`config.mk`:
```
export PLATFORM = asap7
export DESIGN_NAME = rgb_proc_pipe
export DESIGN_NICKNAME = d
export VERILOG_FILES = /design/src/rtl/rgb_proc_pipe.sv
export SDC_FILE = /design/constraint.sdc
export NUM_CORES = 1
export LEC_CHECK = 0
export ABC_AREA = 0
export BUFFER_PORTS_ARGS = -buffer_cell BUFx3_ASAP7_75t_R
export CORE_MARGIN = 1
export CORE_UTILIZATION = 45
export CORNER = WC
export DETAILED_ROUTE_END_ITERATION = 8
export GPL_TIMING_DRIVEN = 0
export PLACE_DENSITY = 0.76
export SLEW_MARGIN = 15
export SYNTH_ARGS = -nofsm -noshare
export SYNTH_HDL_FRONTEND = slang
export SYNTH_SLANG_ARGS = --single-unit
```
`constraint.sdc`:
```
# times in ps, capacitances in fF
create_clock -name clk_i -period 2130 [get_ports clk_i]
set_input_delay 213 -clock clk_i [delete_from_list [all_inputs] [get_ports clk_i]]
set_output_delay 213 -clock clk_i [all_outputs]
set_load 1 [all_outputs]
```
`src/rtl/rgb_proc_pipe.sv`:
```
// Two-stage RGB colour pipeline (colour mode, then saturating brightener) with valid/ready.
// Define RGB_PROC_SAT_STATS_EN to build the per-frame clipped-pixel counter behind sat_cnt_o.
module rgb_proc_pipe #(
    parameter int unsigned PIX_W      = 8,
    parameter int unsigned POST_BITS  = 2,
    parameter int unsigned BRIGHT_OFS = 64
) (
    input  logic             clk_i,
    input  logic             rst_ni,
    input  logic [2:0]       switch_i,
    input  logic [PIX_W-1:0] r_i,
    input  logic [PIX_W-1:0] g_i,
    input  logic [PIX_W-1:0] b_i,
    input  logic             hsync_i,
    input  logic             vsync_i,
    input  logic             vde_i,
    input  logic             valid_i,
    output logic             ready_o,
    output logic [PIX_W-1:0] r_o,
    output logic [PIX_W-1:0] g_o,
    output logic [PIX_W-1:0] b_o,
    output logic             hsync_o,
    output logic             vsync_o,
    output logic             vde_o,
    output logic             valid_o,
    input  logic             ready_i,
    output logic [31:0]      sat_cnt_o
);

    localparam int unsigned      GW        = PIX_W + 8;
    localparam logic [1:0]       MODE_PASS = 2'b00;
    localparam logic [1:0]       MODE_POST = 2'b01;
    localparam logic [1:0]       MODE_INV  = 2'b10;
    localparam logic [1:0]       MODE_GRAY = 2'b11;
    localparam logic [PIX_W-1:0] PIX_MAX   = '1;
    localparam logic [PIX_W-1:0] POST_MASK = ~(PIX_MAX >> POST_BITS);
    localparam logic [PIX_W:0]   OFS       = (PIX_W + 1)'(BRIGHT_OFS);
    localparam logic [GW-1:0]    K_R       = GW'(77);
    localparam logic [GW-1:0]    K_G       = GW'(150);
    localparam logic [GW-1:0]    K_B       = GW'(29);

    function automatic logic [PIX_W-1:0] f_colour(input logic [1:0]       mode,
                                                  input logic [PIX_W-1:0] x,
                                                  input logic [PIX_W-1:0] gray);
        logic [PIX_W-1:0] y;
        unique case (mode)
            MODE_PASS: y = x;
            MODE_POST: y = x & POST_MASK;
            MODE_INV:  y = ~x;
            MODE_GRAY: y = gray;
            default:   y = x;
        endcase
        return y;
    endfunction

    function automatic logic [PIX_W:0] f_add(input logic [PIX_W-1:0] x);
        return {1'b0, x} + OFS;
    endfunction

    function automatic logic [PIX_W-1:0] f_bright(input logic en, input logic [PIX_W-1:0] x);
        logic [PIX_W:0] sum;
        sum = f_add(x);
        if (!en) begin
            return x;
        end
        return sum[PIX_W] ? PIX_MAX : sum[PIX_W-1:0];
    endfunction

    // Handshake
    logic w_s2_ready;
    logic w_s1_ready;
    logic w_accept;
    logic w_vs_rise;
    logic [2:0] w_mode_eff;

    logic             r_s1_valid;
    logic [PIX_W-1:0] r_s1_r, r_s1_g, r_s1_b;
    logic             r_s1_hs, r_s1_vs, r_s1_de;
    logic             r_s1_bright;

    logic             r_s2_valid;
    logic [PIX_W-1:0] r_s2_r, r_s2_g, r_s2_b;
    logic             r_s2_hs, r_s2_vs, r_s2_de;

    logic [2:0] r_mode;
    logic       r_vs_prev;

    assign w_s2_ready = !r_s2_valid || ready_i;
    assign w_s1_ready = !r_s1_valid || w_s2_ready;
    assign ready_o    = w_s1_ready;
    assign w_accept   = valid_i && w_s1_ready;
    assign w_vs_rise  = vsync_i && !r_vs_prev;

    // The frame-start beat itself already uses the newly requested mode.
    assign w_mode_eff = (w_accept && w_vs_rise) ? switch_i : r_mode;

    // S1 colour mode
    logic [GW-1:0]    w_gray_sum;
    logic [PIX_W-1:0] w_gray;
    logic             w_unused_gray;
    logic [PIX_W-1:0] w_c_r, w_c_g, w_c_b;

    assign w_gray_sum    = K_R * GW'(r_i) + K_G * GW'(g_i) + K_B * GW'(b_i);
    assign w_gray        = w_gray_sum[GW-1:8];
    assign w_unused_gray = ^w_gray_sum[7:0];

    assign w_c_r = f_colour(w_mode_eff[1:0], r_i, w_gray);
    assign w_c_g = f_colour(w_mode_eff[1:0], g_i, w_gray);
    assign w_c_b = f_colour(w_mode_eff[1:0], b_i, w_gray);

    always_ff @(posedge clk_i or negedge rst_ni) begin
        if (!rst_ni) begin
            r_s1_valid  <= 1'b0;
            r_s1_r      <= '0;
            r_s1_g      <= '0;
            r_s1_b      <= '0;
            r_s1_hs     <= 1'b0;
            r_s1_vs     <= 1'b0;
            r_s1_de     <= 1'b0;
            r_s1_bright <= 1'b0;
            r_mode      <= 3'b000;
            r_vs_prev   <= 1'b0;
        end else begin
            if (w_s1_ready) begin
                r_s1_valid <= valid_i;
            end
            if (w_accept) begin
                r_s1_r      <= w_c_r;
                r_s1_g      <= w_c_g;
                r_s1_b      <= w_c_b;
                r_s1_hs     <= hsync_i;
                r_s1_vs     <= vsync_i;
                r_s1_de     <= vde_i;
                r_s1_bright <= w_mode_eff[2];
                r_vs_prev   <= vsync_i;
                if (w_vs_rise) begin
                    r_mode <= switch_i;
                end
            end
        end
    end

    // S2 brightener, using the brighten bit captured with the beat
    logic [PIX_W-1:0] w_s2_r, w_s2_g, w_s2_b;

    assign w_s2_r = f_bright(r_s1_bright, r_s1_r);
    assign w_s2_g = f_bright(r_s1_bright, r_s1_g);
    assign w_s2_b = f_bright(r_s1_bright, r_s1_b);

    always_ff @(posedge clk_i or negedge rst_ni) begin
        if (!rst_ni) begin
            r_s2_valid <= 1'b0;
            r_s2_r     <= '0;
            r_s2_g     <= '0;
            r_s2_b     <= '0;
            r_s2_hs    <= 1'b0;
            r_s2_vs    <= 1'b0;
            r_s2_de    <= 1'b0;
        end else if (w_s2_ready) begin
            r_s2_valid <= r_s1_valid;
            if (r_s1_valid) begin
                r_s2_r  <= w_s2_r;
                r_s2_g  <= w_s2_g;
                r_s2_b  <= w_s2_b;
                r_s2_hs <= r_s1_hs;
                r_s2_vs <= r_s1_vs;
                r_s2_de <= r_s1_de;
            end
        end
    end

    assign valid_o = r_s2_valid;
    assign r_o     = r_s2_r;
    assign g_o     = r_s2_g;
    assign b_o     = r_s2_b;
    assign hsync_o = r_s2_hs;
    assign vsync_o = r_s2_vs;
    assign vde_o   = r_s2_de;

`ifdef RGB_PROC_SAT_STATS_EN
    logic [PIX_W:0] w_sum_r, w_sum_g, w_sum_b;
    logic           w_s2_sat;
    logic           w_out_fire;
    logic           r_s2_sat;
    logic           r_out_vs_prev;
    logic [31:0]    r_sat_cnt;
    logic [31:0]    r_sat_last;

    assign w_sum_r    = f_add(r_s1_r);
    assign w_sum_g    = f_add(r_s1_g);
    assign w_sum_b    = f_add(r_s1_b);
    assign w_s2_sat   = r_s1_bright && (w_sum_r[PIX_W] || w_sum_g[PIX_W] || w_sum_b[PIX_W]);
    assign w_out_fire = r_s2_valid && ready_i;

    always_ff @(posedge clk_i or negedge rst_ni) begin
        if (!rst_ni) begin
            r_s2_sat      <= 1'b0;
            r_out_vs_prev <= 1'b0;
            r_sat_cnt     <= '0;
            r_sat_last    <= '0;
        end else begin
            if (w_s2_ready && r_s1_valid) begin
                r_s2_sat <= w_s2_sat;
            end
            if (w_out_fire) begin
                r_out_vs_prev <= r_s2_vs;
                // A new frame publishes the finished count and restarts with this beat.
                if (r_s2_vs && !r_out_vs_prev) begin
                    r_sat_last <= r_sat_cnt;
                    r_sat_cnt  <= {31'd0, r_s2_de && r_s2_sat};
                end else if (r_s2_de && r_s2_sat && (r_sat_cnt != '1)) begin
                    r_sat_cnt <= r_sat_cnt + 32'd1;
                end
            end
        end
    end

    assign sat_cnt_o = r_sat_last;
`else
    assign sat_cnt_o = '0;
`endif

endmodule

```
# Word-level counts from Yosys, hierarchy flattened
# Index checks and enable logic that the tools add are counted.
[op_classes] muxes=10 n_eq_ne=3 reduce_logical=11 multipliers=3 bitwise=3 add_sub_neg=5
[op_table] operator="one-hot mux 8 bit (4 select lines)" n=3
[op_table] operator="2-to-1 mux 8 bit" n=6
[op_table] operator="multiplier 7 x 8 -> 15 bit (first input constant)" n=2
[op_table] operator="adder 8 x 7 -> 9 bit (second input constant)" n=3
[op_table] operator="inverter 8 bit" n=3
[op_table] operator="adder 15 x 16 -> 16 bit" n=1
[op_table] operator="adder 16 x 13 -> 16 bit" n=1
[op_table] operator="multiplier 5 x 8 -> 13 bit (first input constant)" n=1
[op_table] operator="== test 2 bit (second input constant)" n=2
[op_table] operator="AND reduction 2 bit" n=2
[op_table] operator="logical AND 1 bit" n=3
[op_table] operator="logical NOT 1 bit" n=3
[op_table] operator="2-to-1 mux 3 bit" n=1
[op_table] operator="== test 2 x 1 -> 1 bit (second input constant)" n=1
[op_table] operator="logical NOT 2 bit" n=1
[op_table] operator="logical OR 1 bit" n=2
[totals] wordCells=51 regBits=60 output_inout_bits=61

# Depth between registers and ports, before layout
# Gate-level depths: netlist of run 1.
[depth] depth_word=8 mapped_depth=32

# Worst setup path before layout of run 1
# No wires, ideal clock.
[synth_path] path_kind="input to register" start="in g_i[1]" end="reg r_s1_b[7]" t_arrival_ps=1635.6 path_stages=32 path_buffers=2 setup_slack_ps=483.8 setup_time_ps=10.6 t_required_ps=2119.4 path_cell_list="BUFx2 > XOR2x2 > AND3x1 > INVx1 > AND2x2 > XNOR2x2 > FAx1 > INVx1 > MAJx2 > MAJx2 > INVx1 > FAx1 > INVx1 > FAx1 > FAx1 > INVx1 > FAx1 > INVx1 > FAx1 > INVx1 > FAx1 > MAJx2 > MAJx2 > MAJx2 > MAJx2 > INVx1 > MAJx2 > MAJx2 > OA31x2 > OR4x1 > OA211x2 > BUFx6f"
[synth_via] elab_chain_len=4
[synth_rtl] element="from (decl)" line_no="12" text="input logic [PIX_W-1:0] g_i,"
[synth_rtl] element="multiplier 7 x 8 -> 15 bit" line_no="103" text="assign w_gray_sum = K_R * GW'(r_i) + K_G * GW'(g_i) + K_B * GW'(b_i);"
[synth_rtl] element="adder 15 x 16 -> 16 bit" line_no="103"
[synth_rtl] element="adder 16 x 13 -> 16 bit" line_no="103"
[synth_rtl] element="one-hot mux 8 bit (4 select lines)" line_no="46" text="unique case (mode)"
[synth_rtl] element="to (signal assigned)" line_no="130" text="r_s1_b <= w_c_b;"
[synth_rtl] element="to (decl)" line_no="77" text="logic [PIX_W-1:0] r_s1_r, r_s1_g, r_s1_b;"
# Every way passes these cells.
# A chain may end at the register's enable or synchronous reset.

# Final worst setup path of run 1
[layout_path] start="in g_i[3]" end="reg r_s1_b[7]"
# The elaborated chain is that of the path after synthesis.

==> run summary, run 1 <==
The number of search-and-repair iterations in the first detailed-routing pass is 4, and the clock edge transition at the registers on the reported setup and hold paths is 30 ps. The root buffer cell was BUFx4_ASAP7_75t_R. After the first detailed-routing iteration, the DRC count stood at 105.

The floorplan has 52 rows. The first global-routing pass estimated 2560 um of wire. The critical path endpoint category is a flip-flop.

TritonCTS built the clock tree. By startpoint and endpoint, the worst setup path is classified as primary input to flip-flop. The library cells used most frequently in the layout, excluding fill and tap cells, are INVx1_ASAP7_75t_R (111), DFFASRHQNx1_ASAP7_75t_R (60), TIEHIx1_ASAP7_75t_R (60), BUFx3_ASAP7_75t_R (59), FAx1_ASAP7_75t_R (57).

Port buffering added 53 buffers. The xor/xnor share of the synthesized area works out to 0.152. After synthesis, the largest family of logic cells by area is compound AO/OA/AOI/OAI gates. After detailed routing, the average wire length per cell comes to 1.62 um. The fraction of final layout cells sized beyond drive strength 1 is 0.406, and the critical path required time is 2210 ps.

The tools report the number of top-level pins as 95. In this run the power spent charging and discharging nets is 0.130 mW. Portion of the clock cycle consumed by the worst path in the final layout: 0.791. At the end of routability-driven placement, the weighted congestion stood at 0.573. The share of synthesized area occupied by flip-flops and latches was 0.250; the post-synthesis async set-or-reset flop share was 1.00.

The maximum number of pins on one net before global-route repair is 61, and the horizontal die dimension is 16.2 um. The tools report the deepest level of the CTS H-tree as 3. Max-cap violations in this run came to 0. The tools report the number of nets with antenna violations after routing as 0. The number of hold violations in the final report came out at 0.

The tools report the number of cells after detailed placement as 932. The highest-delay cell along the critical path was FAx1_ASAP7_75t_R. After synthesis the netlist holds a flip-flop and latch count of 60.

The worst register-to-register path ends at r_s1_r[3]. Endpoint with the worst hold slack: r_o[4]. Launch instance of the worst register-to-register path: valid_o. The cell area reported after detailed placement is 103 um^2, and the final non-filler cell area is 105 um^2. Data on the critical path arrives at its endpoint at 1765 ps. In this run the static leakage power is 957 nW. The count of yosys warnings during synthesis came out at 1. The floorplan core area came out at 199 um^2. Number of distinct library cell variants in the gate-level netlist after synthesis: 46. The count of cells along the worst register-to-register path is 10, and the switching portion of total power is 0.411. The number of cells produced by synthesis is 685, and the average vias per placed instance is 6.14.

The total via count in the routed design was 5824. In this run, CTS created clock tree buffers numbering 9. Routed wire length: 1540 um. The flow ran to the end, and the final reports show no timing, DRC or antenna violations. The peak ir drop on the vdd network is 0.00131 V. In this run the worst path has a maximum fanout of 10. Remaining max-slew budget at the tightest pin: 0.393. Clock skew: 7.38 ps. The net count of the finished layout is 932.

The run gives 0 as the number of gates resized after cts. For this run, the top clock speed supported by timing is 593 MHz. The average footprint of a synthesized cell is 0.133 um^2, and the effective utilization at floorplan is 0.458. Clock latency on the worst-skew pair, taken at its later pin, is 89 ps. The total internal power was 0.186 mW. The clock sink count is 60, and the growth of design area from synthesis to finish is 15.0%. Counting stages on the worst path, the most repeated cell is FAx1_ASAP7_75t_R. For this run, the leading register cell type out of synthesis is DFFASRHQNx1_ASAP7_75t_R.

After global routing the overflow that remains totals 0. The synthesized-area fraction occupied by ao, oa, aoi and oai cells came out at 0.189. The simple-gate share of the synthesized area works out to 0.145. Hold repair after CTS inserted 0 buffers.

The number of max-slew violations in the final report is 0, and the global-route usage over all layers is 0.0737. On the worst path, the slowest cell contributes a delay of 105 ps. In this run the cell area of the synthesized design comes to 91.0 um^2.

Summed over all nets, the half-perimeter wirelength after detailed placement is 1340 um. The DRC violation count after routing was 0. Source of the critical timing path: g_i[3]. The most common cell after layout, fill and taps aside was INVx1_ASAP7_75t_R. Path category of the worst min-delay check: flip-flop to flip-flop. The logs give 949 for the count of placed standard cells in the final layout, fillers left out and 1473 ps for the register-to-register setup slack. For the combinational cell fraction of total power, the log shows 0.773. After clock tree synthesis, the setup repair step added 0 buffers. Sequential group share of total power: 0.168.

The number of global-route vias before repair came out at 5511. Setup repair after global routing left no endpoint under its margin. The clock passes through at most 2 buffers. For the aggregate negative setup slack, the log shows 0 ps. At the pin with the least slew margin, the transition time is 194 ps.

Number of instances on the worst hold path: 1. STA classifies the critical path startpoint as a primary input. The adder-cell share of the synthesized area works out to 0.147. The die is 16.2 um tall.

The routed design could run at a clock period as short as 1685 ps. Dividing total power by cell area gives a power density of 3030 nW/um^2. The fraction of power consumed by the clock network was 0.058. Count of final setup violators: 0. The floorplan step defined a die boundary enclosing 263 um^2.

The number of diodes added for antenna fixing is 0. Startpoint of the most critical hold path: r_o[4].
-- synthesized netlist by cell type, types with 12 or more instances --
library cell	n	area share
INVx1_ASAP7_75t_R	111	0.053
DFFASRHQNx1_ASAP7_75t_R	60	0.25
FAx1_ASAP7_75t_R	57	0.13
XNOR2x2_ASAP7_75t_R	53	0.093
BUFx2_ASAP7_75t_R	51	0.041
AND2x2_ASAP7_75t_R	37	0.036
AO21x1_ASAP7_75t_R	33	0.032
OA21x2_ASAP7_75t_R	33	0.037
XOR2x2_ASAP7_75t_R	28	0.049
NAND2x1_ASAP7_75t_R	26	0.025
AOI22x1_ASAP7_75t_R	24	0.038
NOR2x1_ASAP7_75t_R	23	0.022
AOI21x1_ASAP7_75t_R	19	0.024
OR2x2_ASAP7_75t_R	18	0.017
MAJx2_ASAP7_75t_R	13	0.019
AND3x1_ASAP7_75t_R	12	0.012
OR3x1_ASAP7_75t_R	12	0.012
-- routing by layer --
metal  GRT usage  wire length (um)  up-vias
M7             0                 0        -
M6             0                 0        0
M5        0.0237                67        0
M4        0.0167               131       66
M3         0.155               787      308
M2         0.162               555     3211
M1             -                 -     2239
-- area by class of cell --
type	count	area, um^2
plain buffers	67	5.70
multi-input cells	444	57.5
inverters	112	4.91
well taps	104	3.03
flip-flops and latches	60	22.7
clock inverters	1	0.0729
fillers	1082	94.0
clock buffers	14	1.52
repair buffers	55	5.13
tie cells	92	4.02
-- state kept, by name (all words and copies together) (netlist names) --
name         flops
r_s1_b           8
r_mode           3
r_vs_prev        1
r_s1_bright      1
r_s1_g           8
r_s1_valid       1
vde_o            1
valid_o          1
b_o              8
r_s1_r           8
vsync_o          1
r_s1_hs          1
g_o              8
hsync_o          1
r_o              8
r_s1_de          1
-- power by group through the flow --
| stage | clock, mW | combinational [mW] | sequential, mW |
|---|---|---|---|
| after floorplan | 0 | 0.220 | 0.0527 |
| after global placement | 0 | 0.244 | 0.0540 |
| after detailed placement | 0 | 0.247 | 0.0543 |
| after CTS | 0.0186 | 0.247 | 0.0536 |
| after global routing | 0.0194 | 0.259 | 0.0544 |
| final | 0.0185 | 0.246 | 0.0535 |
-- metrics by stage --
step / setup slack [ps] / hold WS [ps] / power, mW / util
final: 445 / 83.0 / 0.318 / 0.527
after global routing: 366 / 85.8 / 0.333 / 0.527
after CTS: 442 / 83.9 / 0.319 / 0.525
after detailed placement: 351 / 84.3 / 0.301 / 0.517
after global placement: 370 / 83.6 / 0.298 / 0.517
after floorplan: 484 / 80.2 / 0.273 / -
-- logic make-up (layout without fill, tap and decap cells) --
kind of cell,after synthesis,after routing
compound gates,145,145
xor+xnor,86,86
buf+inv,179,249
flops,60,60
simple gates,143,143
fa+ha+maj,70,70
other cells,2,92
-- worst max-delay path: cells and delay by family --
family	cells	cell delay, ps
buffers and inverters	10	304
AND/OR/NAND/NOR	1	57
XOR/XNOR	1	74
adder cells (fa/ha/maj)	15	1014
AO/OA/AOI/OAI	2	98
-- how the worst max path moves through the flow --
stage / endpoint / slack [ps]
2_1_floorplan: r_s1_b[7] / 484
3_3_place_gp: r_s1_b[7] / 370
3_5_place_dp: r_s1_b[7] / 351
5_1_grt: r_s1_b[7] / 366
4_1_cts: r_s1_b[7] / 442
6_report: r_s1_b[7] / 445
Note: power is estimated with default switching activity, not from simulation.
==> run 2: changes to the inputs <==
==> constraint.sdc (replaced) <==
# times in ps, capacitances in fF
create_clock -name clk_i -period 1650 [get_ports clk_i]
set_input_delay 165 -clock clk_i [delete_from_list [all_inputs] [get_ports clk_i]]
set_output_delay 165 -clock clk_i [all_outputs]
set_load 1 [all_outputs]
==> run 2 against run 1 <==
Combinational power is 31% higher. Flip-flop and latch count is the same. Count of clock-buffer cells in the layout is the same. Utilization grew 0.27 points. Largest cell class unchanged. Highest routed layer unchanged.
==> run summary, run 2 (same netlist as run 1, synthesis figures left out) <==
The average vias per placed instance is 6.10. The cell family contributing the most delay on the critical path is adder cells. In this run, the number of DRC markers left after iteration 0 of detailed routing was 111.

The total congestion overflow came out at 0. The time the final worst path needs with I/O delays and setup works out to 1603 ps. The count of final setup violators is 0, and the power per standard cell area is 3950 nW/um^2. The run gives 2 as the buffer levels on the longest clock path. The M3 routed wirelength was 785 um; the total via count in the routed design was 5836.

The run gives 0 as the number of nets with antenna violations after routing. The routed length on M4 is 137 um, and the growth of design area from synthesis to finish is 15.6%. The net count of the finished layout is 939. The clock insertion delay at the later pin of the skew report is 89 ps. The number of setup buffers added after CTS is 0.

The effective utilization at floorplan is 0.458. The tools report the total die area as 263 um^2. The remaining max-slew budget at the tightest pin is 0.394, and the count of port buffers added during placement is 53. The critical path class is primary input to flip-flop.

Gates resized during post-CTS repair numbered 0. The tools report the root buffer cell as BUFx4_ASAP7_75t_R. The run gives 5511 as the number of global-route vias before repair. Leaving out fill and tap cells, the most frequent cell in the layout is INVx1_ASAP7_75t_R.

The logs give 0 for the max-capacitance violation count and 553 um for the wire length on M2. The number of diodes added for antenna fixing was 0; the global-route usage over all layers was 0.0737. The finished cells cover 105 um^2. The die is 16.2 um tall. The count of buffering cells on the critical path with inverters included was 11; the static power due to leakage was 965 nW.

Deepest level of the CTS H-tree: 3. The launch instance of the worst register-to-register path is valid_o. At the end of routability-driven placement, the weighted congestion stood at 0.573. The run finished with clean final reports.

The library cells used most frequently in the layout, excluding fill and tap cells, are INVx1_ASAP7_75t_R (111), BUFx3_ASAP7_75t_R (61), DFFASRHQNx1_ASAP7_75t_R (60), TIEHIx1_ASAP7_75t_R (60), BUFx2_ASAP7_75t_R (59). TritonCTS built the clock tree. IR analysis of the VDD net gives a maximum drop of 0.00171 V.

The logs give 7.41 ps for the clock skew and 199 um^2 for the floorplan core area. Tracing the worst setup path back leads to its startpoint at g_i[3]. The detailed-route wire length per cell came out at 1.62 um. Among all stages on the critical path, the largest delay is contributed by FAx1_ASAP7_75t_R.

Number of search-and-repair iterations in the first detailed-routing pass: 4. The path category of the worst min-delay check is primary input to asynchronous set/reset pin. Once placement finished, the instance area stood at 103 um^2. Data on the critical path is required at its endpoint by 1730 ps.

For this run, design rule violations remaining after detail routing come to 0. The fraction of final layout cells sized beyond drive strength 1 is 0.411. Across all hold checks on the routed design, the worst slack comes to 78.1 ps.

The first global-routing pass estimated 2560 um of wire. Portion of the clock cycle consumed by the worst path in the final layout: 0.971. The highest fanout seen on the critical path was 10; the row count was 52. STA classifies the critical path endpoint as a flip-flop. Entering global routing, the biggest net connects 61 pins. The worst setup path is launched from a primary input. The number of max-slew violations in the final report came out at 0.

Clock tree synthesis found a total of 60 sinks. The maximum frequency from static timing analysis is 624 MHz. From left edge to right edge, the die measures 16.2 um.

In this run, post-CTS hold repair placed 0 buffers. Once detailed placement completed, the half-perimeter wirelength came to 1340 um. Data arrival time of the critical path: 1683 ps. For this block, the routed nets add up to 1540 um of wire.

The clock edge transition at the registers on the reported setup and hold paths was 29 ps. The run gives 0 as the number of hold violations in the final report. The actual transition at the worst max-transition pin was 194 ps; the number of buffers created by CTS was 9.

The delay contributed by the slowest stage of the critical path was 103 ps. For this design the top-level I/O count stands at 95.
[run 2: changes by cell type in the layout (fill, tap and decap cells not counted)]
cell	previous run	this run
BUFx3_ASAP7_75t_R	59	61
BUFx2_ASAP7_75t_R	54	59
[run 2: metal layers]
| metal | share of wire | vias up | global-route usage |
|---|---|---|---|
| M1 | - | 2252 | - |
| M2 | 0.36 | 3200 | 0.162 |
| M3 | 0.51 | 318 | 0.155 |
| M4 | 0.089 | 66 | 0.0167 |
| M5 | 0.043 | 0 | 0.0237 |
| M6 | 0 | 0 | 0 |
| M7 | 0 | - | 0 |
[run 2: through the flow]
stage                     cells  worst slack, ps  TNS (ps)  power, mW  utilization
after global placement      932            -62.4      -154      0.385        0.517
after floorplan             775             51.8         0      0.352            -
after detailed placement    932            -80.9      -205      0.388        0.517
after CTS                   947             10.1         0      0.412        0.525
after global routing        956            -4.49     -8.74      0.435        0.530
final                       956             47.0         0      0.416        0.530
[run 2: final timing paths]
| check | endpoint | slack, ps | cells past startpoint |
|---|---|---|---|
| max | r_s1_b[7] | 47 | 33 |
| min | b_o[1] | 78 | 1 |
| max reg2reg | r_s1_r[3] | 992 | 10 |
| min reg2reg | r_o[4] | 83 | 1 |
| max in group asynchronous | r_s1_r[2] | 1469 | 2 |
| min in group clk_i | r_o[4] | 83 | 1 |
[run 2: final cells by class]
class	count	area (um^2)
plain buffers	67	5.70
tie cells	92	4.02
clock buffers	14	1.52
multi-input cells	444	57.5
repair buffers	62	5.67
flip-flops and latches	60	22.7
well taps	104	3.03
fillers	1075	93.4
clock inverters	1	0.0729
inverters	112	4.91
[run 2: where the power goes]
group	internal [mW]	leakage (nW)	total (mW)	switching, mW
Combinational	0.176	782	0.323	0.146
Clock	0.0128	26.3	0.0239	0.0111
Sequential	0.0564	157	0.0690	0.0124
